--- src/rtl/regfile_dump_reader.sv ---
// Walks register-file indices FIRST_REG..NUM_REGS-1 and streams each word MSB-byte-first
// over a valid/ready byte channel. Define REGDUMP_HEADER_EN to prefix each word with its index.
module regfile_dump_reader #(
    parameter int unsigned DATA_W    = 32,
    parameter int unsigned NUM_REGS  = 32,
    parameter int unsigned FIRST_REG = 0,
    parameter int unsigned ADDR_W    = 5
) (
    input  logic              clk,
    input  logic              reset,
    input  logic              start_i,
    output logic              busy_o,
    output logic              done_o,
    output logic [ADDR_W-1:0] rf_rd_addr_o,
    input  logic [DATA_W-1:0] rf_rd_data_i,
    output logic [7:0]        tx_data_o,
    output logic              tx_valid_o,
    input  logic              tx_ready_i
);

    localparam int unsigned NumBytes = DATA_W / 8;
    localparam int unsigned BcntW    = (NumBytes > 1) ? $clog2(NumBytes) : 1;
    localparam logic [BcntW-1:0] LastBcnt = BcntW'(NumBytes - 1);
    localparam logic [7:0]       FirstIdx = 8'(FIRST_REG);
    localparam logic [7:0]       LastIdx  = 8'(NUM_REGS - 1);

    typedef enum logic [2:0] {
        StIdle,
        StAddr,
`ifdef REGDUMP_HEADER_EN
        StHdr,
`endif
        StSend,
        StDone
    } state_e;

    state_e              state_q;
    logic [7:0]          idx_q;
    logic [DATA_W-1:0]   shreg_q;
    logic [DATA_W-1:0]   shreg_shl;
    logic [BcntW-1:0]    bcnt_q;
    logic                busy_q;
    logic                done_q;
    logic                tx_valid_q;
    logic [7:0]          tx_data_q;
    logic [ADDR_W-1:0]   rf_rd_addr_q;

    // The next beat is pre-computed from the shifted word so tx_data stays a register.
    assign shreg_shl = shreg_q << 8;

    always_ff @(posedge clk or posedge reset) begin
        if (reset) begin
            state_q      <= StIdle;
            idx_q        <= '0;
            shreg_q      <= '0;
            bcnt_q       <= '0;
            busy_q       <= 1'b0;
            done_q       <= 1'b0;
            tx_valid_q   <= 1'b0;
            tx_data_q    <= 8'h00;
            rf_rd_addr_q <= '0;
        end else begin
            done_q <= 1'b0;
            case (state_q)
                StIdle: begin
                    if (start_i) begin
                        rf_rd_addr_q <= ADDR_W'(FirstIdx);
                        idx_q        <= FirstIdx;
                        busy_q       <= 1'b1;
                        state_q      <= StAddr;
                    end
                end
                StAddr: begin
                    shreg_q    <= rf_rd_data_i;
                    bcnt_q     <= '0;
                    tx_valid_q <= 1'b1;
`ifdef REGDUMP_HEADER_EN
                    tx_data_q  <= idx_q;
                    state_q    <= StHdr;
`else
                    tx_data_q  <= rf_rd_data_i[DATA_W-1 -: 8];
                    state_q    <= StSend;
`endif
                end
`ifdef REGDUMP_HEADER_EN
                StHdr: begin
                    if (tx_ready_i) begin
                        tx_data_q <= shreg_q[DATA_W-1 -: 8];
                        state_q   <= StSend;
                    end
                end
`endif
                StSend: begin
                    if (tx_ready_i) begin
                        if (bcnt_q != LastBcnt) begin
                            shreg_q   <= shreg_shl;
                            bcnt_q    <= bcnt_q + BcntW'(1);
                            tx_data_q <= shreg_shl[DATA_W-1 -: 8];
                        end else begin
                            tx_valid_q <= 1'b0;
                            if (idx_q == LastIdx) begin
                                done_q  <= 1'b1;
                                state_q <= StDone;
                            end else begin
                                idx_q        <= idx_q + 8'd1;
                                rf_rd_addr_q <= ADDR_W'(idx_q + 8'd1);
                                state_q      <= StAddr;
                            end
                        end
                    end
                end
                StDone: begin
                    busy_q  <= 1'b0;
                    state_q <= StIdle;
                end
                default: state_q <= StIdle;
            endcase
        end
    end

    assign busy_o       = busy_q;
    assign done_o       = done_q;
    assign tx_valid_o   = tx_valid_q;
    assign tx_data_o    = tx_data_q;
    assign rf_rd_addr_o = rf_rd_addr_q;

endmodule

--- config.mk ---
export PLATFORM = ihp-sg13g2
export DESIGN_NAME = regfile_dump_reader
export DESIGN_NICKNAME = d
export VERILOG_FILES = /design/src/rtl/regfile_dump_reader.sv
export SDC_FILE = /design/constraint.sdc
export NUM_CORES = 1
export LEC_CHECK = 0
export BUFFER_PORTS_ARGS = -buffer_cell sg13g2_buf_2
export CORE_ASPECT_RATIO = 1.25
export CORE_MARGIN = 24
export CORE_UTILIZATION = 35
export DETAILED_ROUTE_END_ITERATION = 10
export SETUP_SLACK_MARGIN = 0.1
export SLEW_MARGIN = 40
export SYNTH_ARGS = -nofsm -noshare
export SYNTH_HDL_FRONTEND = slang
export SYNTH_SLANG_ARGS = --single-unit
export TNS_END_PERCENT = 20
--- constraint.sdc ---
create_clock -name clk -period 1.9 [get_ports clk]
set_clock_uncertainty 0.2 [all_clocks]
set_input_delay 0.19 -clock clk [delete_from_list [all_inputs] [get_ports clk]]
set_output_delay 0.19 -clock clk [all_outputs]
set_load 0.01 [all_outputs]
==> flow_summary.json <==
{
  "worstPathCellList": "dlygate4sd3_1, buf_2, nand3b_1, o21ai_1, buf_8, buf_1, nor2_1, a21oi_1",
  "cts_root_buf": "buf_4",
  "vias": 1679,
  "p_clk_share_pct": 11.0,
  "numCtsBuffers": 9,
  "wirelength_um": 7590,
  "crit_type": "input port to flip-flop",
  "grt_util_all_layers_pct": 4.33,
  "viasPerCell": 5.60,
  "synth_nets": 252,
  "synth_top_area_share_pct": 56.3,
  "wl_metal4_um": 45,
  "fp.dieW_um": 145,
  "outcome": "completed",
  "synth_common_cells": "47 x dfrbpq_1, 36 x mux2_1, 24 x nor2_1",
  "rsz0062_at_grt": "no",
  "portBuffers": 51,
  "core-area_um2": 11300,
  "synthFlopType": "dfrbpq_1",
  "cpLargestDelayFamily": "buffers and inverters",
  "mappedNetlistArea_um2": 4090,
  "worst-path-buf-inv": 4,
  "seq_power_share_pct": 58.2,
  "hold_violations": 0,
  "htreeDepth": 3,
  "nets": 337,
  "yosysSeqAreaShare_pct": 56.3,
  "dr.pass1.iters": 4,
  "drive_above_1_share_pct": 21.7,
  "wl_metal2_um": 4040,
  "ys_warn_count": 1,
  "setup_violations": 0,
  "slew_viol_final": 0,
  "clk_pin_slew_worst_paths_ps": 50,
  "start_util_pct": 36.2,
  "start_kind": "input port",
  "grt_pass1_wl_um": 11700,
  "p_int_mw": 2.68,
  "rr_worst_depth": 6,
  "taps": 0,
  "grt_max_degree": 9,
  "worst-path-stages": 8,
  "ioPinCount": 52,
  "worstSetupStartpoint": "tx_ready_i",
  "drc": 0,
  "dieArea_um2": 24400,
  "postSynthCellCount": 216,
  "yosysTopAreaCell": "dfrbpq_1",
  "drv_fanout": 0,
  "r2r-start": "state_q[1]",
  "cts_setup_buffers": 0,
  "period_minus_slack_ps": 1640,
  "area_delta_synth_final_pct": 22.5,
  "leakage_nw": 423,
  "p_comb_share_pct": 30.8,
  "drv_cap": 0,
  "fin_tns_setup_ps": 0,
  "die_y_um": 169,
  "grt_pass1_vias": 1855,
  "gp_congestion": 0.512,
  "grt-ovfl-total": 0,
  "cts_sinks": 47,
  "hold_path.class": "input port to flip-flop",
  "synth_most_common_cell": "dfrbpq_1",
  "ctsResizeCount": 0,
  "slowest_stage": "dlygate4sd3_1",
  "clk_path_buf_depth": 2,
  "wl_metal3_um": 3500,
  "antenna_found_initial": 0,
  "crit_fanout": 8,
  "crit_end": "shreg_q[9]",
  "slowest_delay_ps": 350,
  "wl_per_cell_um": 25.3,
  "fmax_mhz": 610,
  "num_rows": 31,
  "synth_cell_types": 25,
  "tightest_slew_ps": 398,
  "power_density_nw_per_um2": 699,
  "yosys-top-cells-area": "dfrbpq_1 56%, mux2_1 16%, a21oi_1 4.4%",
  "rrSetupSlack_ps": 380,
  "cts_tree": "built",
  "n_antenna_cell": 0,
  "cp.required_ps": 1810,
  "dp_hpwl_um": 5880,
  "synth_area_per_cell_um2": 18.9,
  "stdcell_area_um2": 5010,
  "placed_area_um2": 4580,
  "ys_ff_latch": 47,
  "num-fill-cells": 675,
  "fin_crit_sh_pct": 86.3,
  "swShare_pct": 23.6,
  "vdd_drop_max_mv": 5.49,
  "cp-end-kind": "flip-flop",
  "critPathArrivalTime_ps": 1550,
  "power_switching_mw": 0.827,
  "clk_latency_ps": 230,
  "drt_iter0_markers": 69,
  "maxSlewHeadroom_pct": 84.1,
  "rr_endpoint": "shreg_q[9]",
  "antenna_left": 0
}
[metal layers]
layer	share of wire, %	track usage, %
Metal2	53	10.5
Metal3	46	7.16
Metal4	0.59	0
Metal5	0	0
[power by group through the flow]
stage	Combinational [mW]	Sequential, mW	Clock, mW
after floorplan	0.771	2.04	0
after global placement	1.04	2.05	0
after detailed placement	1.07	2.06	0
after CTS	1.09	2.04	0.402
after global routing	1.21	2.07	0.435
final	1.08	2.04	0.387
[cell families after synthesis]
logic type	synth area share (%)
AO/OA/AOI/OAI	8.52
AND/OR/NAND/NOR	13.5
buffers and inverters	5.68
multiplexers	16.0
flip-flops	56.3
[how the worst min path moves through the flow]
stage                     start            to  cells past startpoint
2_1_floorplan        shreg_q[0]    shreg_q[0]                      2
3_3_place_gp        shreg_q[14]   shreg_q[14]                      2
3_5_place_dp         shreg_q[7]    shreg_q[7]                      2
4_1_cts                   reset   shreg_q[12]                      2
5_1_grt        rf_rd_data_i[29]  tx_data_o[5]                      3
6_report       rf_rd_data_i[29]  tx_data_o[5]                      3
[tightest hold or removal path, stage by stage]
cell    delay (ps)
buf_2           50
mux2_1          80
mux2_1          80
[through the flow]
step	setup slack [ps]	std cells	hold slack (ps)	util [%]	total power, mW
2_1_floorplan	481	216	79.3	-	2.81
3_3_place_gp	447	272	92.7	40.5	3.09
3_5_place_dp	400	272	94.1	40.5	3.13
4_1_cts	254	299	3.45	44.2	3.54
5_1_grt	165	300	14.5	44.3	3.71
6_report	260	300	31.4	44.3	3.50
[cell usage in the layout, fill, tap and decap left out]
master         netlist  routed
inv_1               12      13
nand3b_1             1       1
nand2b_1             4       4
buf_4                0       9
or2_1                1       1
a21o_1               2       2
a21oi_1             20      20
nor2b_1              4       4
and2_1               3       3
or4_1                1       1
a221oi_1             1       1
and4_1               1       1
dfrbpq_1            47      47
nand4_1              3       3
buf_2                7      53
dlygate4sd3_1        0      18
nor2_1              24      24
or3_1                1       1
nor2b_2              1       1
buf_8                1       1
inv_2                1       1
nor3_1               3       3
o21ai_1             14      14
nand3_1              6       6
mux2_1              36      36
buf_1               10      20
nand2_1             12      12
[flip-flops by register name (all words and copies together), names as in the netlist]
| signal | cells |
|---|---|
| tx_data_o | 8 |
| done_o | 1 |
| shreg_q | 24 |
| busy_o | 1 |
| tx_valid_o | 1 |
| bcnt_q | 2 |
| state_q | 2 |
| idx_q | 8 |
[cell type report]
cell class | instances | area (um^2) | share of cell area [%]
Clock buffer | 9 | 131 | 2.61
Clock inverter | 1 | 5.44 | 0.109
Inverter | 13 | 72.6 | 1.45
Multi-Input combinational cell | 138 | 1550 | 31.0
Sequential cell | 47 | 2300 | 46.0
Timing Repair Buffer | 92 | 943 | 18.8
[repair_timing]
item	in CTS	in global routing
hold endpoints to repair	17	1
endpoints found under the setup margin	0	0
hold buffers	17	1
Note: power is estimated with default switching activity, not from simulation.
